This design was run with modified .lib files in place of the original ASAP7 PDK's. Gate delays, capacitances and power were changed (see the excerpt below), so these are not the results of the original ASAP7. The PDK's .lef, .gds and wire RC files are unchanged.

[src/rtl/fetch_unit_param_if.sv]
// rtl/fetch_unit_param_if.sv - control/imem-side bundle for the fetch PC sequencer
interface fetch_unit_param_if #(
    parameter int PC_W  = 8,
    parameter int CNT_W = 32
);
    logic             start;
    logic [PC_W-1:0]  start_addr;
    logic             taken;
    logic [PC_W-1:0]  target;
    logic             halt;
    logic             stall;
    logic [PC_W-1:0]  pc_o;
    logic             running_o;
    logic             halted_o;
    logic [CNT_W-1:0] cycle_cnt_o;
    logic [CNT_W-1:0] fetch_cnt_o;

    modport master (
        output start, start_addr, taken, target, halt, stall,
        input  pc_o, running_o, halted_o, cycle_cnt_o, fetch_cnt_o
    );

    modport slave (
        input  start, start_addr, taken, target, halt, stall,
        output pc_o, running_o, halted_o, cycle_cnt_o, fetch_cnt_o
    );
endinterface

[src/rtl/fetch_unit_param.sv]
// rtl/fetch_unit_param.sv - PC sequencer with stall-latched redirect, halt and perf counters
// Optional feature macro: FETCH_PERF_CNT_EN builds the saturating cycle/fetch counters.
module fetch_unit_param #(
    parameter int PC_W   = 8,
    parameter int PC_INC = 1,
    parameter int CNT_W  = 32
) (
    input  logic                 f_clk,
    input  logic                 f_reset,
    fetch_unit_param_if.slave    bus
);

    typedef enum logic [1:0] {
        S_IDLE   = 2'd0,
        S_RUN    = 2'd1,
        S_HALTED = 2'd2
    } state_e;

    state_e          state_q, state_d;
    logic [PC_W-1:0] pc_q, pc_d;
    logic            pend_vld_q, pend_vld_d;
    logic [PC_W-1:0] pend_tgt_q, pend_tgt_d;

    always_ff @(posedge f_clk) begin
        if (f_reset) begin
            state_q    <= S_IDLE;
            pc_q       <= '0;
            pend_vld_q <= 1'b0;
            pend_tgt_q <= '0;
        end else begin
            state_q    <= state_d;
            pc_q       <= pc_d;
            pend_vld_q <= pend_vld_d;
            pend_tgt_q <= pend_tgt_d;
        end
    end

    always_comb begin
        state_d = state_q;
        if (bus.start) begin
            state_d = S_RUN;
        end else if (state_q == S_RUN && bus.halt) begin
            state_d = S_HALTED;
        end
    end

    // Live target beats a latched one; a stalled taken only updates the latch.
    always_comb begin
        pc_d       = pc_q;
        pend_vld_d = pend_vld_q;
        pend_tgt_d = pend_tgt_q;
        if (bus.start) begin
            pc_d       = bus.start_addr;
            pend_vld_d = 1'b0;
        end else if (state_q == S_RUN) begin
            if (bus.halt) begin
                pend_vld_d = 1'b0;
            end else if (bus.stall) begin
                if (bus.taken) begin
                    pend_tgt_d = bus.target;
                    pend_vld_d = 1'b1;
                end
            end else if (bus.taken) begin
                pc_d       = bus.target;
                pend_vld_d = 1'b0;
            end else if (pend_vld_q) begin
                pc_d       = pend_tgt_q;
                pend_vld_d = 1'b0;
            end else begin
                pc_d = pc_q + PC_W'(PC_INC);
            end
        end
    end

    always_comb begin
        bus.pc_o      = pc_q;
        bus.running_o = (state_q == S_RUN);
        bus.halted_o  = (state_q == S_HALTED);
    end

`ifdef FETCH_PERF_CNT_EN
    logic [CNT_W-1:0] cyc_cnt_q;
    logic [CNT_W-1:0] fch_cnt_q;
    logic             run_tick;
    logic             fetch_tick;

    assign run_tick   = (state_q == S_RUN) && !bus.halt;
    assign fetch_tick = run_tick && !bus.stall;

    always_ff @(posedge f_clk) begin
        if (f_reset || bus.start) begin
            cyc_cnt_q <= '0;
            fch_cnt_q <= '0;
        end else begin
            if (run_tick && (cyc_cnt_q != '1)) begin
                cyc_cnt_q <= cyc_cnt_q + 1'b1;
            end
            if (fetch_tick && (fch_cnt_q != '1)) begin
                fch_cnt_q <= fch_cnt_q + 1'b1;
            end
        end
    end

    assign bus.cycle_cnt_o = cyc_cnt_q;
    assign bus.fetch_cnt_o = fch_cnt_q;
`else
    assign bus.cycle_cnt_o = '0;
    assign bus.fetch_cnt_o = '0;
`endif

endmodule
[src/flat_wrapper.sv]
// flat-port wrapper written by rule: the top's interface ports become plain ports
module fetch_unit_param_flat 
#(
    parameter int PC_W   = 8,
    parameter int PC_INC = 1,
    parameter int CNT_W  = 32
)
  (f_clk, f_reset, bus_start, bus_start_addr, bus_taken, bus_target, bus_halt, bus_stall, bus_pc_o, bus_running_o, bus_halted_o, bus_cycle_cnt_o, bus_fetch_cnt_o);
  fetch_unit_param_if #(.PC_W(PC_W), .CNT_W(CNT_W)) bus_i ();
  input  logic f_clk;
  input  logic f_reset;
  input wire logic [$bits(bus_i.start)-1:0] bus_start;
  input wire logic [$bits(bus_i.start_addr)-1:0] bus_start_addr;
  input wire logic [$bits(bus_i.taken)-1:0] bus_taken;
  input wire logic [$bits(bus_i.target)-1:0] bus_target;
  input wire logic [$bits(bus_i.halt)-1:0] bus_halt;
  input wire logic [$bits(bus_i.stall)-1:0] bus_stall;
  output wire logic [$bits(bus_i.pc_o)-1:0] bus_pc_o;
  output wire logic [$bits(bus_i.running_o)-1:0] bus_running_o;
  output wire logic [$bits(bus_i.halted_o)-1:0] bus_halted_o;
  output wire logic [$bits(bus_i.cycle_cnt_o)-1:0] bus_cycle_cnt_o;
  output wire logic [$bits(bus_i.fetch_cnt_o)-1:0] bus_fetch_cnt_o;
  assign bus_i.start = bus_start;
  assign bus_i.start_addr = bus_start_addr;
  assign bus_i.taken = bus_taken;
  assign bus_i.target = bus_target;
  assign bus_i.halt = bus_halt;
  assign bus_i.stall = bus_stall;
  assign bus_pc_o = bus_i.pc_o;
  assign bus_running_o = bus_i.running_o;
  assign bus_halted_o = bus_i.halted_o;
  assign bus_cycle_cnt_o = bus_i.cycle_cnt_o;
  assign bus_fetch_cnt_o = bus_i.fetch_cnt_o;
  fetch_unit_param #(.PC_W(PC_W), .PC_INC(PC_INC), .CNT_W(CNT_W)) u_core (.f_clk(f_clk), .f_reset(f_reset), .bus(bus_i));
endmodule
[config.mk]
export PLATFORM = asap7
export DESIGN_NAME = fetch_unit_param_flat
export DESIGN_NICKNAME = d
export VERILOG_FILES = /design/src/rtl/fetch_unit_param_if.sv /design/src/rtl/fetch_unit_param.sv /design/src/flat_wrapper.sv
export SDC_FILE = /design/constraint.sdc
export NUM_CORES = 1
export LEC_CHECK = 0
export ABC_AREA = 1
export BC_NLDM_LIB_FILES = /design/modified/asap7sc7p5t_AO_RVT_FF_nldm_211120.lib /design/modified/asap7sc7p5t_INVBUF_RVT_FF_nldm_220122.lib /design/modified/asap7sc7p5t_OA_RVT_FF_nldm_211120.lib /design/modified/asap7sc7p5t_SIMPLE_RVT_FF_nldm_211120.lib /design/modified/asap7sc7p5t_SEQ_RVT_FF_nldm_220123.lib
export BUFFER_PORTS_ARGS = -buffer_cell BUFx2_ASAP7_75t_R
export CAP_MARGIN = 20
export CELL_PAD_IN_SITES_DETAIL_PLACEMENT = 1
export CELL_PAD_IN_SITES_GLOBAL_PLACEMENT = 2
export CORE_MARGIN = 1.5
export CORE_UTILIZATION = 26
export CORNER = BC
export CTS_CLUSTER_DIAMETER = 8
export DETAILED_ROUTE_END_ITERATION = 12
export GPL_TIMING_DRIVEN = 0
export PLACE_DENSITY_LB_ADDON = 0.1
export SLEW_MARGIN = 40
export SYNTH_ARGS = -nofsm -noshare
export SYNTH_HDL_FRONTEND = slang
export SYNTH_SLANG_ARGS = --single-unit
[constraint.sdc]
# times in ps, capacitances in fF
create_clock -name f_clk -period 140 [get_ports f_clk]
set_input_delay 0 -clock f_clk [delete_from_list [all_inputs] [get_ports f_clk]]
set_output_delay 0 -clock f_clk [all_outputs]
set_load 1 [all_outputs]
[asap7_excerpts/config.mk]
# From asap7/config.mk (excerpt)
# The design's config.mk overrides what is set with ?=.
export DONT_USE_CELLS          = *x1p*_ASAP7* *xp*_ASAP7*
export DONT_USE_CELLS          += SDF* ICG*
export MIN_ROUTING_LAYER       ?= M2
export MIN_CLK_ROUTING_LAYER   ?= M4
export MAX_ROUTING_LAYER       ?= M7
[asap7_excerpts/tech.lef]
# From asap7/lef/asap7_tech_1x_201209.lef (excerpt)
LAYER M1
  TYPE ROUTING ;
  DIRECTION VERTICAL ;
  PITCH 0.036 ;
  WIDTH 0.018 ;
END M1
LAYER M2
  TYPE ROUTING ;
  DIRECTION HORIZONTAL ;
  WIDTH 0.018 ;
  PITCH 0.045 0.036 ;
END M2
LAYER M3
  TYPE ROUTING ;
  DIRECTION VERTICAL ;
  PITCH 0.036 ;
  WIDTH 0.018 ;
END M3
LAYER M4
  TYPE ROUTING ;
  DIRECTION HORIZONTAL ;
  PITCH 0.048 ;
  WIDTH 0.024 ;
END M4
LAYER M5
  TYPE ROUTING ;
  DIRECTION VERTICAL ;
  PITCH 0.048 ;
  WIDTH 0.024 ;
END M5
LAYER M6
  TYPE ROUTING ;
  DIRECTION HORIZONTAL ;
  PITCH 0.064 ;
  WIDTH 0.032 ;
END M6
LAYER M7
  TYPE ROUTING ;
  DIRECTION VERTICAL ;
  PITCH 0.064 ;
  WIDTH 0.032 ;
  TYPE ROUTING ;
  DIRECTION VERTICAL ;
END M7
# From asap7/lef/asap7sc7p5t_28_R_1x_220121a.lef (excerpt)
SITE asap7sc7p5t
  CLASS CORE ;
  SIZE 0.054 BY 0.270 ;
END asap7sc7p5t
[asap7_excerpts/setRC.tcl]
# From asap7/setRC.tcl (excerpt)
# kohm/um and fF/um, for estimates until the routed wires are extracted.
set_layer_rc -layer M2 -resistance 4.62311E-02 -capacitance 1.84542E-01
set_layer_rc -layer M3 -resistance 3.63251E-02 -capacitance 1.53955E-01
set_layer_rc -layer M4 -resistance 2.03083E-02 -capacitance 1.89434E-01
set_layer_rc -layer M5 -resistance 1.93005E-02 -capacitance 1.71593E-01
set_layer_rc -layer M6 -resistance 1.18619E-02 -capacitance 1.76146E-01
set_layer_rc -layer M7 -resistance 1.25311E-02 -capacitance 1.47030E-01
set_wire_rc -signal -resistance 3.23151E-02 -capacitance 1.73323E-01
set_wire_rc -clock -resistance 5.13971E-02 -capacitance 1.44549E-01
[asap7_excerpts/modified/cells.lib]
/* Modified .lib (not the original ASAP7 values) */
/* An excerpt, not the whole library; the values are the modified ones that the flow read. It holds,
   for a selection of cell families, the type with the most instances after synthesis (run 1). Some
   cells of the worst setup path after layout (run 1) are included. Delay tables are given for some
   arcs of that path, cut to the rows and columns near its slews and loads. Where several tables fit
   an arc's edges, the slowest sets its delay; tables that set no delay on this path are left out.
   The other tables are samples, cut to their first index points. Units and nominal conditions, the
   same in each file, are given once. Everything else is left out. */
/* /design/modified/asap7sc7p5t_AO_RVT_FF_nldm_211120.lib (modified) */
library (asap7sc7p5t_AO_RVT_FF_nldm_211120) {
  delay_model : table_lookup;
  capacitive_load_unit (1,ff);
  leakage_power_unit : "1pW";
  time_unit : "1ps";
  voltage_unit : "1V";
  nom_voltage : 0.77;
  lu_table_template (delay_template_7x7_x1) {
    variable_1 : input_net_transition;
    variable_2 : total_output_net_capacitance;
  }
  cell (AO21x1_ASAP7_75t_R) {
    area : 0.08748;
    leakage_power () {
      value : 77.9143;
    }
    pin (Y) {
      direction : output;
      function : "(A1 * A2) + (B)";
      max_capacitance : 46.08;
    }
    pin (A1) {
      direction : input;
      capacitance : 0.545607;
    }
    pin (A2) {
      direction : input;
      capacitance : 0.558072;
    }
    pin (B) {
      direction : input;
      capacitance : 0.558327;
    }
  }
  cell (AOI21x1_ASAP7_75t_R) {
    area : 0.11664;
    pin (Y) {
      direction : output;
      function : "(!A1 * !B) + (!A2 * !B)";
      max_capacitance : 23.04;
      timing () {
        related_pin : "A2";
        timing_sense : negative_unate;
        timing_type : combinational;
        cell_fall (delay_template_7x7_x1) {
          index_1 ("5, 10");
          index_2 ("5.76, 11.52, 23.04");
          values ( \
            "14.6063, 24.9412, 45.5834", \
            "15.5056, 25.8373, 46.4774" \
          );
        }
      }
    }
    pin (A1) {
      direction : input;
      capacitance : 1.09102;
    }
    pin (A2) {
      direction : input;
      capacitance : 0.958998;
    }
    pin (B) {
      direction : input;
      capacitance : 1.09263;
    }
  }
}
/* /design/modified/asap7sc7p5t_INVBUF_RVT_FF_nldm_220122.lib (modified) */
library (asap7sc7p5t_INVBUF_RVT_FF_nldm_211120) {
  lu_table_template (delay_template_7x7_x1) {
    variable_1 : input_net_transition;
    variable_2 : total_output_net_capacitance;
  }
  power_lut_template (power_template_7x7_x1) {
    variable_1 : input_transition_time;
    variable_2 : total_output_net_capacitance;
  }
  cell (BUFx2_ASAP7_75t_R) {
    area : 0.0729;
    leakage_power () {
      value : 39.1404;
    }
    pin (Y) {
      direction : output;
      function : "A";
      max_capacitance : 92.16;
      timing () {
        related_pin : "A";
        timing_sense : positive_unate;
        timing_type : combinational;
        cell_fall (delay_template_7x7_x1) {
          index_1 ("5, 10");
          index_2 ("1.44, 2.88");
          values ( \
            "11.1179, 12.9526", \
            "12.4774, 14.3134" \
          );
        }
      }
      internal_power () {
        related_pin : "A";
        rise_power (power_template_7x7_x1) {
          index_1 ("5, 10");
          index_2 ("1.44, 2.88, 5.76");
          values ( \
            "0.153209, 0.160201, 0.167621", \
            "0.148623, 0.154711, 0.161775" \
          );
        }
      }
    }
    pin (A) {
      direction : input;
      capacitance : 0.530879;
    }
  }
  cell (INVx1_ASAP7_75t_R) {
    area : 0.04374;
    leakage_power () {
      value : 20.8744;
    }
    pin (Y) {
      direction : output;
      function : "!A";
      max_capacitance : 46.08;
    }
    pin (A) {
      direction : input;
      capacitance : 0.724739;
    }
  }
  cell (INVx3_ASAP7_75t_R) {
    area : 0.0729;
    pin (Y) {
      direction : output;
      function : "!A";
      max_capacitance : 92.16;
      timing () {
        related_pin : "A";
        timing_sense : negative_unate;
        timing_type : combinational;
        cell_fall (delay_template_7x7_x1) {
          index_1 ("20, 40, 80");
          index_2 ("2.88, 5.76");
          values ( \
            "6.17777, 8.67705", \
            "7.78245, 11.1471", \
            "9.73208, 14.2374" \
          );
        }
      }
    }
    pin (A) {
      direction : input;
      capacitance : 2.07702;
    }
  }
}
/* /design/modified/asap7sc7p5t_OA_RVT_FF_nldm_211120.lib (modified) */
library (asap7sc7p5t_OA_RVT_FF_nldm_211120) {
  lu_table_template (delay_template_7x7_x1) {
    variable_1 : input_net_transition;
    variable_2 : total_output_net_capacitance;
  }
  power_lut_template (power_template_7x7_x1) {
    variable_1 : input_transition_time;
    variable_2 : total_output_net_capacitance;
  }
  cell (OA21x2_ASAP7_75t_R) {
    area : 0.10206;
    leakage_power () {
      value : 91.1626;
    }
    pin (Y) {
      direction : output;
      function : "(A1 * B) + (A2 * B)";
      max_capacitance : 92.16;
      internal_power () {
        related_pin : "B";
        when : "(!A1 * A2)";
        rise_power (power_template_7x7_x1) {
          index_1 ("5, 10");
          index_2 ("1.44, 2.88, 5.76");
          values ( \
            "0.172458, 0.180439, 0.189333", \
            "0.167772, 0.175223, 0.184589" \
          );
        }
      }
    }
    pin (A1) {
      direction : input;
      capacitance : 0.704927;
    }
    pin (A2) {
      direction : input;
      capacitance : 0.739279;
    }
    pin (B) {
      direction : input;
      capacitance : 0.725406;
    }
  }
  cell (OAI21x1_ASAP7_75t_R) {
    area : 0.11664;
    pin (Y) {
      direction : output;
      function : "(!A1 * !A2) + (!B)";
      max_capacitance : 46.08;
      timing () {
        related_pin : "B";
        timing_sense : negative_unate;
        timing_type : combinational;
        when : "(!A1 * A2)";
        cell_fall (delay_template_7x7_x1) {
          index_1 ("20, 40");
          index_2 ("0.72, 1.44, 2.88");
          values ( \
            "4.93167, 5.98684, 7.76903", \
            "6.17365, 7.55121, 9.87212" \
          );
        }
      }
    }
    pin (A1) {
      direction : input;
      capacitance : 1.4127;
    }
    pin (A2) {
      direction : input;
      capacitance : 1.22997;
    }
    pin (B) {
      direction : input;
      capacitance : 1.57193;
    }
  }
}
/* /design/modified/asap7sc7p5t_SIMPLE_RVT_FF_nldm_211120.lib (modified) */
library (asap7sc7p5t_SIMPLE_RVT_FF_nldm_250407) {
  lu_table_template (delay_template_7x7) {
    variable_1 : input_net_transition;
    variable_2 : total_output_net_capacitance;
  }
  cell (AND2x2_ASAP7_75t_R) {
    area : 0.08748;
    cell_leakage_power : 77.6811;
    leakage_power () {
      value : 77.6811;
    }
    pin (Y) {
      direction : output;
      function : "(A * B)";
      max_capacitance : 92.16;
      timing () {
        related_pin : "A";
        timing_sense : positive_unate;
        timing_type : combinational;
        cell_rise (delay_template_7x7) {
          index_1 ("5, 10");
          index_2 ("1.44, 2.88");
          values ( \
            "10.2619, 12.019", \
            "10.9468, 12.7023" \
          );
        }
      }
    }
    pin (A) {
      direction : input;
      capacitance : 0.537251;
    }
    pin (B) {
      direction : input;
      capacitance : 0.54816;
    }
  }
  cell (NAND2x1_ASAP7_75t_R) {
    area : 0.08748;
    cell_leakage_power : 58.4182;
    leakage_power () {
      value : 58.4182;
    }
    pin (Y) {
      direction : output;
      function : "(!A) + (!B)";
      max_capacitance : 46.08;
      timing () {
        related_pin : "A";
        timing_sense : negative_unate;
        timing_type : combinational;
        cell_rise (delay_template_7x7) {
          index_1 ("5, 10, 20");
          index_2 ("0.72, 1.44, 2.88");
          values ( \
            "7.28964, 9.17177, 12.8303", \
            "8.83034, 10.7237, 14.4072", \
            "11.5566, 13.8094, 17.6382" \
          );
        }
      }
    }
    pin (A) {
      direction : input;
      capacitance : 1.11135;
    }
    pin (B) {
      direction : input;
      capacitance : 1.11297;
    }
  }
  cell (NOR2x1_ASAP7_75t_R) {
    area : 0.08748;
    cell_leakage_power : 30.2761;
    leakage_power () {
      value : 30.2761;
    }
    pin (Y) {
      direction : output;
      function : "(!A * !B)";
      max_capacitance : 46.08;
    }
    pin (A) {
      direction : input;
      capacitance : 1.29643;
    }
    pin (B) {
      direction : input;
      capacitance : 1.31399;
    }
  }
  cell (NOR2x2_ASAP7_75t_R) {
    area : 0.1458;
    pin (Y) {
      direction : output;
      function : "(!A * !B)";
      max_capacitance : 92.16;
      timing () {
        related_pin : "B";
        timing_sense : negative_unate;
        timing_type : combinational;
        cell_rise (delay_template_7x7) {
          index_1 ("5, 10");
          index_2 ("1.44, 2.88");
          values ( \
            "4.08041, 5.40657", \
            "5.01183, 6.41827" \
          );
        }
      }
    }
    pin (A) {
      direction : input;
      capacitance : 2.50889;
    }
    pin (B) {
      direction : input;
      capacitance : 2.64963;
    }
  }
  cell (OR3x1_ASAP7_75t_R) {
    area : 0.08748;
    cell_leakage_power : 38.5876;
    leakage_power () {
      value : 38.5876;
    }
    pin (Y) {
      direction : output;
      function : "(A) + (B) + (C)";
      max_capacitance : 46.08;
      timing () {
        related_pin : "A";
        timing_sense : positive_unate;
        timing_type : combinational;
        cell_rise (delay_template_7x7) {
          index_1 ("5, 10, 20");
          index_2 ("0.72, 1.44");
          values ( \
            "8.58756, 10.3768", \
            "9.79729, 11.5888", \
            "11.4497, 13.267" \
          );
        }
      }
    }
    pin (A) {
      direction : input;
      capacitance : 0.660232;
    }
    pin (B) {
      direction : input;
      capacitance : 0.619319;
    }
    pin (C) {
      direction : input;
      capacitance : 0.652731;
    }
  }
  cell (TIELOx1_ASAP7_75t_R) {
    area : 0.04374;
    cell_leakage_power : 0.828444;
    leakage_power () {
      value : 0.828444;
    }
    pin (L) {
      direction : output;
      function : "0";
    }
  }
  cell (XOR2x2_ASAP7_75t_R) {
    area : 0.16038;
    cell_leakage_power : 75.7056;
    leakage_power () {
      value : 75.7056;
    }
    pin (Y) {
      direction : output;
      function : "(A * !B) + (!A * B)";
      max_capacitance : 92.16;
      timing () {
        related_pin : "A";
        timing_sense : non_unate;
        timing_type : combinational;
        cell_rise (delay_template_7x7) {
          index_1 ("5, 10");
          index_2 ("1.44, 2.88");
          values ( \
            "16.1949, 18.0074", \
            "17.2236, 19.039" \
          );
        }
      }
    }
    pin (A) {
      direction : input;
      capacitance : 0.995826;
    }
    pin (B) {
      direction : input;
      capacitance : 1.08174;
    }
  }
}
/* /design/modified/asap7sc7p5t_SEQ_RVT_FF_nldm_220123.lib (modified) */
library (asap7sc7p5t_SEQ_RVT_FF_nldm_220123) {
  lu_table_template (delay_template_7x7) {
    variable_1 : input_net_transition;
    variable_2 : total_output_net_capacitance;
  }
  power_lut_template (passive_power_template_7x1) {
    variable_1 : input_transition_time;
  }
  cell (DFFHQNx1_ASAP7_75t_R) {
    area : 0.2916;
    leakage_power () {
      value : 87.4048;
    }
    pin (QN) {
      direction : output;
      function : "IQN";
      max_capacitance : 46.08;
    }
    pin (CLK) {
      direction : input;
      capacitance : 0.584651;
      internal_power () {
        when : "(!D * !QN)";
        fall_power (passive_power_template_7x1) {
          index_1 ("5, 10, 20");
          values ( \
            "0.766435, 0.760248, 0.754742" \
          );
        }
      }
    }
    pin (D) {
      direction : input;
      capacitance : 0.695912;
    }
    ff (IQN,IQNN) {
      clocked_on : "CLK";
      next_state : "!D";
    }
  }
  cell (DFFHQNx2_ASAP7_75t_R) {
    area : 0.30618;
    pin (QN) {
      direction : output;
      function : "IQN";
      max_capacitance : 92.16;
      timing () {
        related_pin : "CLK";
        timing_sense : non_unate;
        timing_type : rising_edge;
        cell_rise (delay_template_7x7) {
          index_1 ("20, 40, 80");
          index_2 ("2.88, 5.76, 11.52");
          values ( \
            "39.798, 44.9554, 53.2745", \
            "42.9586, 48.1154, 56.4346", \
            "47.0206, 52.1804, 60.4987" \
          );
        }
      }
    }
    pin (CLK) {
      direction : input;
      capacitance : 0.584594;
    }
    pin (D) {
      direction : input;
      capacitance : 0.696139;
    }
    ff (IQN,IQNN) {
      clocked_on : "CLK";
      next_state : "!D";
    }
  }
}
Results with the modified .lib:
# The excerpt's cells in the synthesized netlist (run 1)
# synth_cell_usage
cell,count,area_um2
BUFx2,67,4.884
OA21x2,24,2.449
INVx1,21,0.919
DFFHQNx1,19,5.540
AO21x1,14,1.225
NOR2x1,10,0.875
AND2x2,8,0.700
AOI21x1,7,0.816
OAI21x1,7,0.816
NAND2x1,7,0.612
XOR2x2,2,0.321
NOR2x2,2,0.292
OR3x1,1,0.087
INVx3,1,0.073
TIELOx1,1,0.044
types not in the excerpt (13),29,3.747
all cells,220,23.401

# Slew, load and delay along the final worst setup path (run 1)
# Loads are pin plus wire capacitance. Wire resistance can move a delay away from a plain table lookup.
# layout_launch
path_type,register to register
launch_clock_arrival_ps,30.3
# layout_path_arcs
cell,arc,edges,wire_delay_in_ps,in_slew_ps,load_fF,cell_delay_ps,t_out_ps
DFFHQNx2,CLK to QN,rise to rise,0.0,26.2,5.14,44.7,74.9
INVx3,A to Y,rise to fall,0.4,23.5,3.49,6.9,82.2
NOR2x2,B to Y,fall to rise,0.3,8.9,2.53,5.8,88.2
AOI21x1,A2 to Y,rise to fall,0.3,9.7,8.50,19.4,107.9
INVx4,A to Y,fall to rise,2.2,40.3,12.27,14.9,125.1
OAI21x1,B to Y,rise to fall,3.6,24.9,0.71,5.2,133.9
BUFx2,A to Y,fall to fall,0.1,6.0,1.76,11.7,145.7
OAI22x1,A2 to Y,fall to rise,0.2,6.6,0.64,3.9,149.8
AND2x2,A to Y,rise to rise,0.0,8.8,0.78,10.0,159.8
# layout_path_end
t_arrival_ps,159.9
required_time_ps,164.3
path_slack_ps,4.4

Results with the modified .lib:
==> results.md, run 1 <==
- 1st-pass router iterations: 2
- Main area contributors after synthesis: DFFHQNx1_ASAP7_75t_R (24%), BUFx2_ASAP7_75t_R (21%), OA21x2_ASAP7_75t_R (10%)
- Critical hold path startpoint: bus_start_addr[5]
- Worst Path Arrival: 160 ps
- Post-Route Skew: 2.77 ps
- Main flop type after synthesis: DFFHQNx1_ASAP7_75t_R
- Detailed-route DRC error count: 0
- Finished Cell Area: 34.6 sq um
- Starting density of the core: 27.0%
- Startpoint of the most critical setup path: u_core.state_q[1]
- Cell row count: 34
- Power Density: 15400 nW/um^2
- Maximum number of pins on one net before global-route repair: 12
- Routed len/inst: 1.51 um
- Proportion of register bits with asynchronous set or reset after synthesis: 0%
- Core area: 86.8 sq um
- Number of diodes: 0
- Cells after Synth: 220
- Worst reg2reg path startpoint: u_core.state_q[1]
- Maximum fanout encountered on the critical timing path: 10
- Clock net sink count: 19
- Remaining Overflow, GRT: 0
- Estimated wirelength of the detail-placed design: 535 um
- Share of post-route cells with drive strength above 1: 58.2%
- Vias in the first global route: 2209
- Maximum clock rate: 7380 MHz
- TritonCTS clock tree: done
- Total number of yosys warnings: 1
- Die Area: 156 sq um
- Synthesized cell area: 23.4 sq um
- Tot GR Track Use: 5.34%
- Via total after detailed routing: 2087
- Area share of the largest cell type after synthesis: 23.7%
- Wire length on M2: 260 um
- Library cell used as clock root buffer: BUFx2_ASAP7_75t_R
- Per-instance average area after synthesis: 0.106 sq um
- Category of the worst setup path launch point: flip-flop
- Slew headroom: 83.9%
- Synth area leader: DFFHQNx1_ASAP7_75t_R
- Number of CTS-inserted buffers: 3
- Number of buffers added on ports: 30
- Endpoint kind of the worst setup timing path: flip-flop
- Number of setup violations in the final report: 0
- Clock Latency Late Sink: 31 ps
- Final min period: 136 ps
- Clock-pin transition on the worst setup and hold timing paths: 26 ps
- Core Util, Final: 39.8%
- Layout-stage area growth over the synthesis result: 47.7%
- Total length of routed M4 wires: 74 um
- Chip height: 12.5 um
- Endpoints failing hold: 0
- Required time reported for the critical path endpoint: 164 ps
- M3 WL: 282 um
- Fin. max-slew vios: 0
- Most common cell in the synthesized netlist: BUFx2_ASAP7_75t_R
- Total negative slack for setup checks: 0 ps
- Worst slew pin tran: 51.4 ps
- Setup repair after global routing missed its margin: false
- Post-CTS Setup Bufs: 0
- Leak Pwr: 12.3 nW
- Period utilisation layout: 96.8%
- Number of distinct standard cells referenced by the synthesized netlist: 28
- Top-Level Pins: 96
- Worst hold path type: in -> reg
- Crit path kind: reg -> reg
- Number of nets in the final layout: 394
- Number of register bits inferred by synthesis: 19
- Placer congestion estimate: 0.515
- Clock H-tree levels: 1
- Die X: 12.5 um
- Worst hold margin: 2.01 ps
- Clk buf depth: 2
- Via density per instance: 4.75
- Violation count after the first detailed-route iteration: 26
- Cell types with the highest counts after synthesis: BUFx2_ASAP7_75t_R (67), OA21x2_ASAP7_75t_R (24), INVx1_ASAP7_75t_R (21)
- Outcome: finished, final reports clean
- Post-route antenna net violation count: 0
- Cell Area, Placed: 30.3 sq um
- Fillers: 661
- Register area share after synthesis: 23.7%
- Wire length of the first global-routing pass: 1060 um
- Max-capacitance violation count: 0
- WL final: 665 um
- Largest vdd supply drop: 4.75 mV
==> layer usage <==
layer / global-route usage (%) / share of wire [%] / vias to the layer above
M7: 0 / 0 / -
M5: 2.01 / 7.1 / 0
M1: - / - / 891
M6: 0 / 0 / 0
M4: 3.02 / 11 / 44
M2: 10.9 / 39 / 1023
M3: 10.2 / 42 / 129
==> logic make-up (layout without fill, tap and decap cells) <==
logic type	Yosys count	in the layout	synth area share [%]
compound gates	67	67	31.3
other cells	1	64	0.187
buf+inv	96	184	28.2
simple gates	35	35	15.3
flops	19	19	23.7
xor+xnor	2	2	1.37
==> layout make-up <==
cell class	count	area, sq um	share of cell area (%)
tie	64	2.80	8.10
timing repair buffer	84	6.12	17.7
sequential	19	5.55	16.1
tap	68	1.98	5.74
clock inverter	1	0.0729	0.211
buffer	71	5.41	15.6
multi-input combinational	104	11.2	32.4
clock buffer	3	0.219	0.633
inverter	25	1.20	3.46
==> worst paths after layout <==
path | endpoint | slack (ps) | depth (start not counted)
worst max-delay path | u_core.bus.pc_o[0] | 4 | 8
worst min register to register | u_core.bus.pc_o[3] | 43 | 2
worst min-delay path | u_core.bus.pc_o[5] | 2 | 6
worst max register to register | u_core.bus.pc_o[0] | 4 | 8
==> sequential cells by signal, summed over array words and instances, names as in the netlist <==
signal and flops:
u_core.state_q 2, u_core.bus.pc_o 8, u_core.pend_tgt_q 8, u_core.pend_vld_q 1
==> metrics by stage <==
stage | setup WS (ps) | total power [mW] | instances
after global placement | 11.7 | 0.411 | 381
after global routing | 1.30 | 0.557 | 439
after detailed placement | 11.6 | 0.411 | 381
after CTS | 4.68 | 0.534 | 439
final | 4.43 | 0.534 | 439
after floorplan | 21.2 | 0.379 | 283
==> critical path, cell delays in order, from the launching register on <==
cell	delay (ps)
DFFHQNx2_ASAP7_75t_R	45
INVx3_ASAP7_75t_R	7
NOR2x2_ASAP7_75t_R	6
AOI21x1_ASAP7_75t_R	19
INVx4_ASAP7_75t_R	15
OAI21x1_ASAP7_75t_R	5
BUFx2_ASAP7_75t_R	12
OAI22x1_ASAP7_75t_R	4
AND2x2_ASAP7_75t_R	10
==> cells in the final DEF, fill, tap and decap left out, types with 2 or more instances in the layout <==
| cell | count |
|---|---|
| DFFHQNx1_ASAP7_75t_R | 18 |
| OA31x2_ASAP7_75t_R | 2 |
| OA211x2_ASAP7_75t_R | 11 |
| TIELOx1_ASAP7_75t_R | 64 |
| AND4x1_ASAP7_75t_R | 2 |
| NOR2x1_ASAP7_75t_R | 10 |
| OAI22x1_ASAP7_75t_R | 2 |
| OA21x2_ASAP7_75t_R | 24 |
| XOR2x2_ASAP7_75t_R | 2 |
| AOI21x1_ASAP7_75t_R | 7 |
| INVx1_ASAP7_75t_R | 21 |
| AO21x1_ASAP7_75t_R | 14 |
| AND2x2_ASAP7_75t_R | 8 |
| NAND2x1_ASAP7_75t_R | 7 |
| INVx2_ASAP7_75t_R | 2 |
| OAI21x1_ASAP7_75t_R | 7 |
| AND3x4_ASAP7_75t_R | 2 |
| BUFx2_ASAP7_75t_R | 154 |
| NOR2x2_ASAP7_75t_R | 2 |
| INVx3_ASAP7_75t_R | 2 |
| BUFx6f_ASAP7_75t_R | 2 |
==> what timing repair did <==
action / 4_1_cts / 5_1_grt
hold endpoints to repair: 19 / 0
hold buffers: 54 / 0
gates resized for setup: 0 / 1
endpoints found under the setup margin: 0 / 4
==> power breakdown <==
| group | leakage (nW) | switching (mW) | internal (mW) |
|---|---|---|---|
| Sequential | 1.82 | 0.0118 | 0.226 |
| Combinational | 10.4 | 0.0983 | 0.0913 |
| Clock | 0.0900 | 0.0825 | 0.0240 |
Note: power is estimated with default switching activity, not from simulation.
==> run 2, diff against run 1 <==
--- a/config.mk
+++ b/config.mk
@@ -17,7 +17,7 @@
 export CTS_CLUSTER_DIAMETER = 8
 export DETAILED_ROUTE_END_ITERATION = 12
 export GPL_TIMING_DRIVEN = 0
-export PLACE_DENSITY_LB_ADDON = 0.1
+export PLACE_DENSITY = 0.88
 export SLEW_MARGIN = 40
 export SYNTH_ARGS = -nofsm -noshare
 export SYNTH_HDL_FRONTEND = slang
==> constraint.sdc (replaced) <==
# times in ps, capacitances in fF
create_clock -name f_clk -period 150 [get_ports f_clk]
set_input_delay 0 -clock f_clk [delete_from_list [all_inputs] [get_ports f_clk]]
set_output_delay 0 -clock f_clk [all_outputs]
set_load 1 [all_outputs]
Results with the modified .lib:
==> run 2 against run 1 <==
  * Clock-buffer cell count increased by 1
  * Wire length decreased by 2.1%
  * Sequential power decreased by 7%
  * Fmax decreased by 3.9%
  * Clock power decreased by 9%
  * Combinational power decreased by 7%
  * First-iteration DRC count increased by 65%
  * Setup slack improved by 4.5 ps
  * Via count increased by 1.8%
  * Largest power group unchanged
  * Register-to-register slack improved by 5 ps
  * Clock skew decreased by 1.1 ps
==> results.md, run 2 (synthesis gave the netlist of run 1 again) <==
- Outcome: finished, final reports clean
- Finished Cell Area: 34.5 sq um
- WL final: 651 um
- Worst hold path type: in -> reg
- Endpoint kind of the worst setup timing path: flip-flop
- Wire length of the first global-routing pass: 1020 um
- Placer congestion estimate: 0.531
- Die X: 12.5 um
- Total negative slack for setup checks: 0 ps
- Critical path's slowest cell: DFFHQNx2_ASAP7_75t_R
- Final min period: 141 ps
- Number of stages on the worst setup path: 9
- Worst hold path cell count: 4
- Worst hold margin: 0.392 ps
- Library cell used as clock root buffer: BUFx2_ASAP7_75t_R
- Estimated wirelength of the detail-placed design: 522 um
- Starting density of the core: 27.0%
- Power Density: 14300 nW/um^2
- Via total after detailed routing: 2124
- Clock-pin transition on the worst setup and hold timing paths: 22 ps
- Setup repair after global routing missed its margin: false
- Total buffers and inverters traversed by the critical path: 4
- Ordered cell list for the critical path: INVx3 > NOR2x2 > AOI21x1 > INVx4 > OA21x2 > BUFx2 > OAI21x1 > BUFx2 > AOI21x1
- Worst slack at placement: 21.0 ps
- Clock Latency Late Sink: 28 ps
- Clock H-tree levels: 1
- Maximum number of pins on one net before global-route repair: 11
- Worst slew pin tran: 48.3 ps
- Detailed-route DRC error count: 0
- Remaining Overflow, GRT: 0
- 1st-pass router iterations: 2
- Chip height: 12.5 um
- Share of post-route cells with drive strength above 1: 58.1%
- Setup slack of the critical path after layout: 8.95 ps
- Period utilisation layout: 94.0%
- Cell row count: 34
- Number of CTS-inserted buffers: 3
- Cell Area, Placed: 30.3 sq um
- Slew headroom: 84.9%
- Routed len/inst: 1.49 um
- Violation count after the first detailed-route iteration: 43
- Largest vdd supply drop: 4.11 mV
- Post-route antenna net violation count: 0
- Worst Path Arrival: 163 ps
- Number of nets in the final layout: 393
- Die Area: 156 sq um
- Required time reported for the critical path endpoint: 172 ps
- Path depth of the worst reg2reg path: 9
- TritonCTS clock tree: done
- Top library cells by usage in the layout, fill and taps aside: BUFx2_ASAP7_75t_R (153), TIELOx1_ASAP7_75t_R (64), OA21x2_ASAP7_75t_R (24)
- Maximum clock rate: 7090 MHz
- Fin. max-slew vios: 0
- Number of diodes: 0
- Clock net sink count: 19
- Kind of cell with the highest combined delay on the critical path: flip-flops
- Leak Pwr: 12.3 nW
- Layout-stage area growth over the synthesis result: 47.5%
- Crit path kind: reg -> reg
- Delay of the slowest cell on the worst path: 44 ps
- Core area: 86.8 sq um
- Number of buffers added on ports: 30
- Top-Level Pins: 96
- Number of setup violations in the final report: 0
- Tot GR Track Use: 5.15%
- Max-capacitance violation count: 0
- Post-Route Skew: 1.66 ps
- Clk buf depth: 2
- Commonest non-fill, non-tap cell in the layout: BUFx2_ASAP7_75t_R
- Vias in the first global route: 2229
- Endpoints failing hold: 0
- Via density per instance: 4.85
- Maximum fanout encountered on the critical timing path: 10
- Category of the worst setup path launch point: flip-flop
[run 2: changes by cell type in the layout (fill, tap and decap cells not counted)]
cell / previous run / this run
BUFx2_ASAP7_75t_R: 154 / 153
BUFx4_ASAP7_75t_R: 0 / 1
INVx3_ASAP7_75t_R: 2 / 1
[run 2: worst register-to-register path, stage by stage (launching register included)]
cell and delay [ps]:
DFFHQNx2_ASAP7_75t_R 44, INVx3_ASAP7_75t_R 7, NOR2x2_ASAP7_75t_R 6, AOI21x1_ASAP7_75t_R 19, INVx4_ASAP7_75t_R 16, OA21x2_ASAP7_75t_R 10
BUFx2_ASAP7_75t_R 11, OAI21x1_ASAP7_75t_R 4, BUFx2_ASAP7_75t_R 10, AOI21x1_ASAP7_75t_R 7
[run 2: where the power goes]
group / switching [mW] / leakage [nW] / internal (mW)
Combinational: 0.0914 / 10.4 / 0.0855
Sequential: 0.0110 / 1.82 / 0.211
Clock: 0.0671 / 0.0930 / 0.0293
Total: 0.170 / 12.3 / 0.326
[run 2: timing repair]
| action | in CTS | in global routing |
|---|---|---|
| setup endpoints to repair | 0 | 2 |
| resized for setup | 0 | 1 |
| hold endpoints to repair | 19 | 0 |
| hold buffers | 53 | 0 |
| setup buffers | 0 | 0 |
[run 2: final timing paths]
kind | slack, ps | startpoint | endpoint
max | 9 | u_core.state_q[1] | u_core.bus.pc_o[6]
min | 0.4 | bus_target[7] | u_core.pend_tgt_q[7]
max reg2reg | 9 | u_core.state_q[1] | u_core.bus.pc_o[6]
min reg2reg | 43 | u_core.bus.pc_o[3] | u_core.bus.pc_o[3]
[run 2: per-layer routing]
layer | vias to the layer above | global-route usage, % | wire length (um)
M1 | 889 | - | -
M2 | 1054 | 10.2 | 236
M3 | 131 | 10.8 | 303
M4 | 50 | 2.74 | 66
M5 | 0 | 1.29 | 44
M6 | 0 | 0 | 0
M7 | - | 0 | 0
[run 2: area by class of cell]
cell class                      instances  area [sq um]
Buffer                                 71          5.41
Sequential cell                        19          5.55
Clock buffer                            4         0.321
Tap cell                               68          1.98
Multi-Input combinational cell        104          11.2
Inverter                               25          1.20
Tie cell                               64          2.80
Timing Repair Buffer                   83          6.05
Fill cell                             666          52.2
[run 2: per-stage QoR]
step           cells  util [%]  power [mW]
2_1_floorplan    283         -       0.353
6_report         438      39.8       0.495
3_3_place_gp     381      35.0       0.382
5_1_grt          438      39.8       0.514
3_5_place_dp     381      35.0       0.383
4_1_cts          438      39.8       0.495
==> run 3, diff against run 2 <==
--- a/config.mk
+++ b/config.mk
@@ -7,7 +7,7 @@
 export LEC_CHECK = 0
 export ABC_AREA = 1
 export BC_NLDM_LIB_FILES = /design/modified/asap7sc7p5t_AO_RVT_FF_nldm_211120.lib /design/modified/asap7sc7p5t_INVBUF_RVT_FF_nldm_220122.lib /design/modified/asap7sc7p5t_OA_RVT_FF_nldm_211120.lib /design/modified/asap7sc7p5t_SIMPLE_RVT_FF_nldm_211120.lib /design/modified/asap7sc7p5t_SEQ_RVT_FF_nldm_220123.lib
-export BUFFER_PORTS_ARGS = -buffer_cell BUFx2_ASAP7_75t_R
+export BUFFER_PORTS_ARGS = -buffer_cell BUFx3_ASAP7_75t_R
 export CAP_MARGIN = 20
 export CELL_PAD_IN_SITES_DETAIL_PLACEMENT = 1
 export CELL_PAD_IN_SITES_GLOBAL_PLACEMENT = 2
Results with the modified .lib:
==> run 3 against run 2 <==
  * Critical endpoint is now u_core.bus.pc_o[5]
  * Largest cell class unchanged
  * First-iteration DRC count up 23%
  * Non-clock buffer count grew 2
  * Sequential power about the same
  * Design area grew 1.6%
  * Final cell count is 0.46% higher
  * Largest power group unchanged
  * Clock power rose by 0.8%
  * Sequential share of layout area is 0.30 points lower
  * Flip-flop and latch count unchanged
  * Wire length is 1.7% higher
  * Clock skew rose by 1.2 ps
  * Utilization increased by 0.66 points
  * Combinational power is 3% higher
==> results.md, run 3 (synthesis gave the netlist of run 1 again) <==
- Outcome: finished, final reports clean
- Slew headroom: 84.3%
- Maximum fanout encountered on the critical timing path: 10
- Routed len/inst: 1.50 um
- Vias in the first global route: 2275
- Worst hold path type: in -> reg
- Number of buffers added on ports: 30
- Maximum clock rate: 6990 MHz
- Crit path kind: reg -> reg
- Estimated wirelength of the detail-placed design: 524 um
- Fin. max-slew vios: 0
- Post-Route Skew: 2.83 ps
- Library cell used as clock root buffer: BUFx2_ASAP7_75t_R
- Endpoints failing hold: 0
- Category of the worst setup path launch point: flip-flop
- Number of CTS-inserted buffers: 3
- Reg2reg setup slack: 7 ps
- Share of post-route cells with drive strength above 1: 58.1%
- Starting density of the core: 27.0%
- 1st-pass router iterations: 2
- Final min period: 143 ps
- Top-Level Pins: 96
- Required time reported for the critical path endpoint: 176 ps
- Die Area: 156 sq um
- Chip height: 12.5 um
- Startpoint of the most critical setup path: u_core.state_q[1]
- Period utilisation layout: 95.3%
- Delay of the slowest cell on the worst path: 46 ps
- Post-CTS Setup Bufs: 0
- Detailed-route DRC error count: 0
- Capture point of the worst path: u_core.bus.pc_o[5]
- Number of diodes: 0
- Resized Gates After CTS: 0
- CTS Hold Bufs: 55
- Total negative slack for setup checks: 0 ps
- Leak Pwr: 12.7 nW
- Violation count after the first detailed-route iteration: 53
- Number of nets in the final layout: 395
- Ordered cell list for the critical path: INVx3 > NOR2x2 > AOI21x1 > INVx4 > OA21x2 > BUFx2 > OAI21x1 > AOI21x1 > BUFx2
- Via density per instance: 4.83
- Remaining Overflow, GRT: 0
- Maximum number of pins on one net before global-route repair: 11
- Clock-pin transition on the worst setup and hold timing paths: 23 ps
- Wire length of the first global-routing pass: 1050 um
- Clock Latency Late Sink: 30 ps
- Cell row count: 34
- Critical path's slowest cell: DFFHQNx1_ASAP7_75t_R
- Worst Path Arrival: 169 ps
- Capture instance of the worst register-to-register path: u_core.bus.pc_o[5]
- TritonCTS clock tree: done
- Fillers: 681
- Total power after layout: 0.501 mW
- Setup slack of the critical path after layout: 7.00 ps
- Power Density: 14300 nW/um^2
- Core area: 86.8 sq um
- Worst slack at placement: 20.9 ps
- Commonest non-fill, non-tap cell in the layout: BUFx2_ASAP7_75t_R
- Clock net sink count: 19
- Number of setup violations in the final report: 0
- Path depth of the worst reg2reg path: 9
- Setup repair after global routing missed its margin: false
- Die X: 12.5 um
- Largest vdd supply drop: 3.63 mV
- WL final: 662 um
- Placer congestion estimate: 0.526
- Via total after detailed routing: 2123
- Endpoint kind of the worst setup timing path: flip-flop
- Clock H-tree levels: 1
- Max-capacitance violation count: 0
- Cell Area, Placed: 30.8 sq um
- Tot GR Track Use: 5.33%
- Layout-stage area growth over the synthesis result: 50.0%
- Top library cells by usage in the layout, fill and taps aside: BUFx2_ASAP7_75t_R (125), TIELOx1_ASAP7_75t_R (64), BUFx3_ASAP7_75t_R (30)
- Clk buf depth: 2
- Worst reg2reg path startpoint: u_core.state_q[1]
- Finished Cell Area: 35.1 sq um
- Post-route antenna net violation count: 0
- Worst slew pin tran: 50.2 ps
==> run 3: per-layer routing <==
metal	routed length (um)	up-vias	GRT usage [%]
M7	0	-	0
M2	237	1040	10.3
M5	47	0	1.88
M4	73	54	2.63
M1	-	893	-
M6	0	0	0
M3	303	136	11.0
==> run 3: worst min path at each step <==
stage                      startpoint              endpoint  slack [ps]  cells past startpoint
floorplan               bus_target[0]  u_core.pend_tgt_q[0]           3                      1
global placement        bus_target[2]  u_core.pend_tgt_q[2]          12                      2
detailed placement      bus_target[1]  u_core.pend_tgt_q[1]          12                      2
CTS                 bus_start_addr[7]    u_core.bus.pc_o[7]           2                      6
global route                bus_start     u_core.state_q[0]           1                      4
finish                      bus_start     u_core.state_q[0]           2                      4
==> run 3: report_power, final <==
| group | switching, mW | leakage, nW | internal [mW] | total [mW] |
|---|---|---|---|---|
| Clock | 0.0679 | 0.0930 | 0.0293 | 0.0972 |
| Combinational | 0.0921 | 10.8 | 0.0903 | 0.182 |
| Sequential | 0.0110 | 1.80 | 0.211 | 0.222 |
| Total | 0.171 | 12.7 | 0.330 | 0.501 |
==> run 3: layout make-up <==
| class | count | area, sq um | area share, % |
|---|---|---|---|
| timing repair buffer | 85 | 6.63 | 18.9 |
| clock buffer | 4 | 0.321 | 0.914 |
| tie | 64 | 2.80 | 7.98 |
| buffer | 71 | 5.41 | 15.4 |
| multi-input combinational | 104 | 11.2 | 31.9 |
| inverter | 25 | 1.20 | 3.41 |
| tap | 68 | 1.98 | 5.65 |
| sequential | 19 | 5.54 | 15.8 |
==> run 3: worst max-delay path: cells and delay by family, from the launching register on <==
family / cells / cell delay [ps]
DFF: 1 / 46
AOI/OAI and AO/OA: 4 / 39
and+or+nand+nor: 1 / 6
buffers and inverters: 4 / 45
==> run 3: stage by stage <==
step                instances  util (%)  hold WS [ps]
floorplan                 283         -          2.63
global placement          381      35.5          11.8
CTS                       440      40.5          1.99
detailed placement        381      35.5          11.8
global route              440      40.5          1.12
finish                    440      40.5          1.77
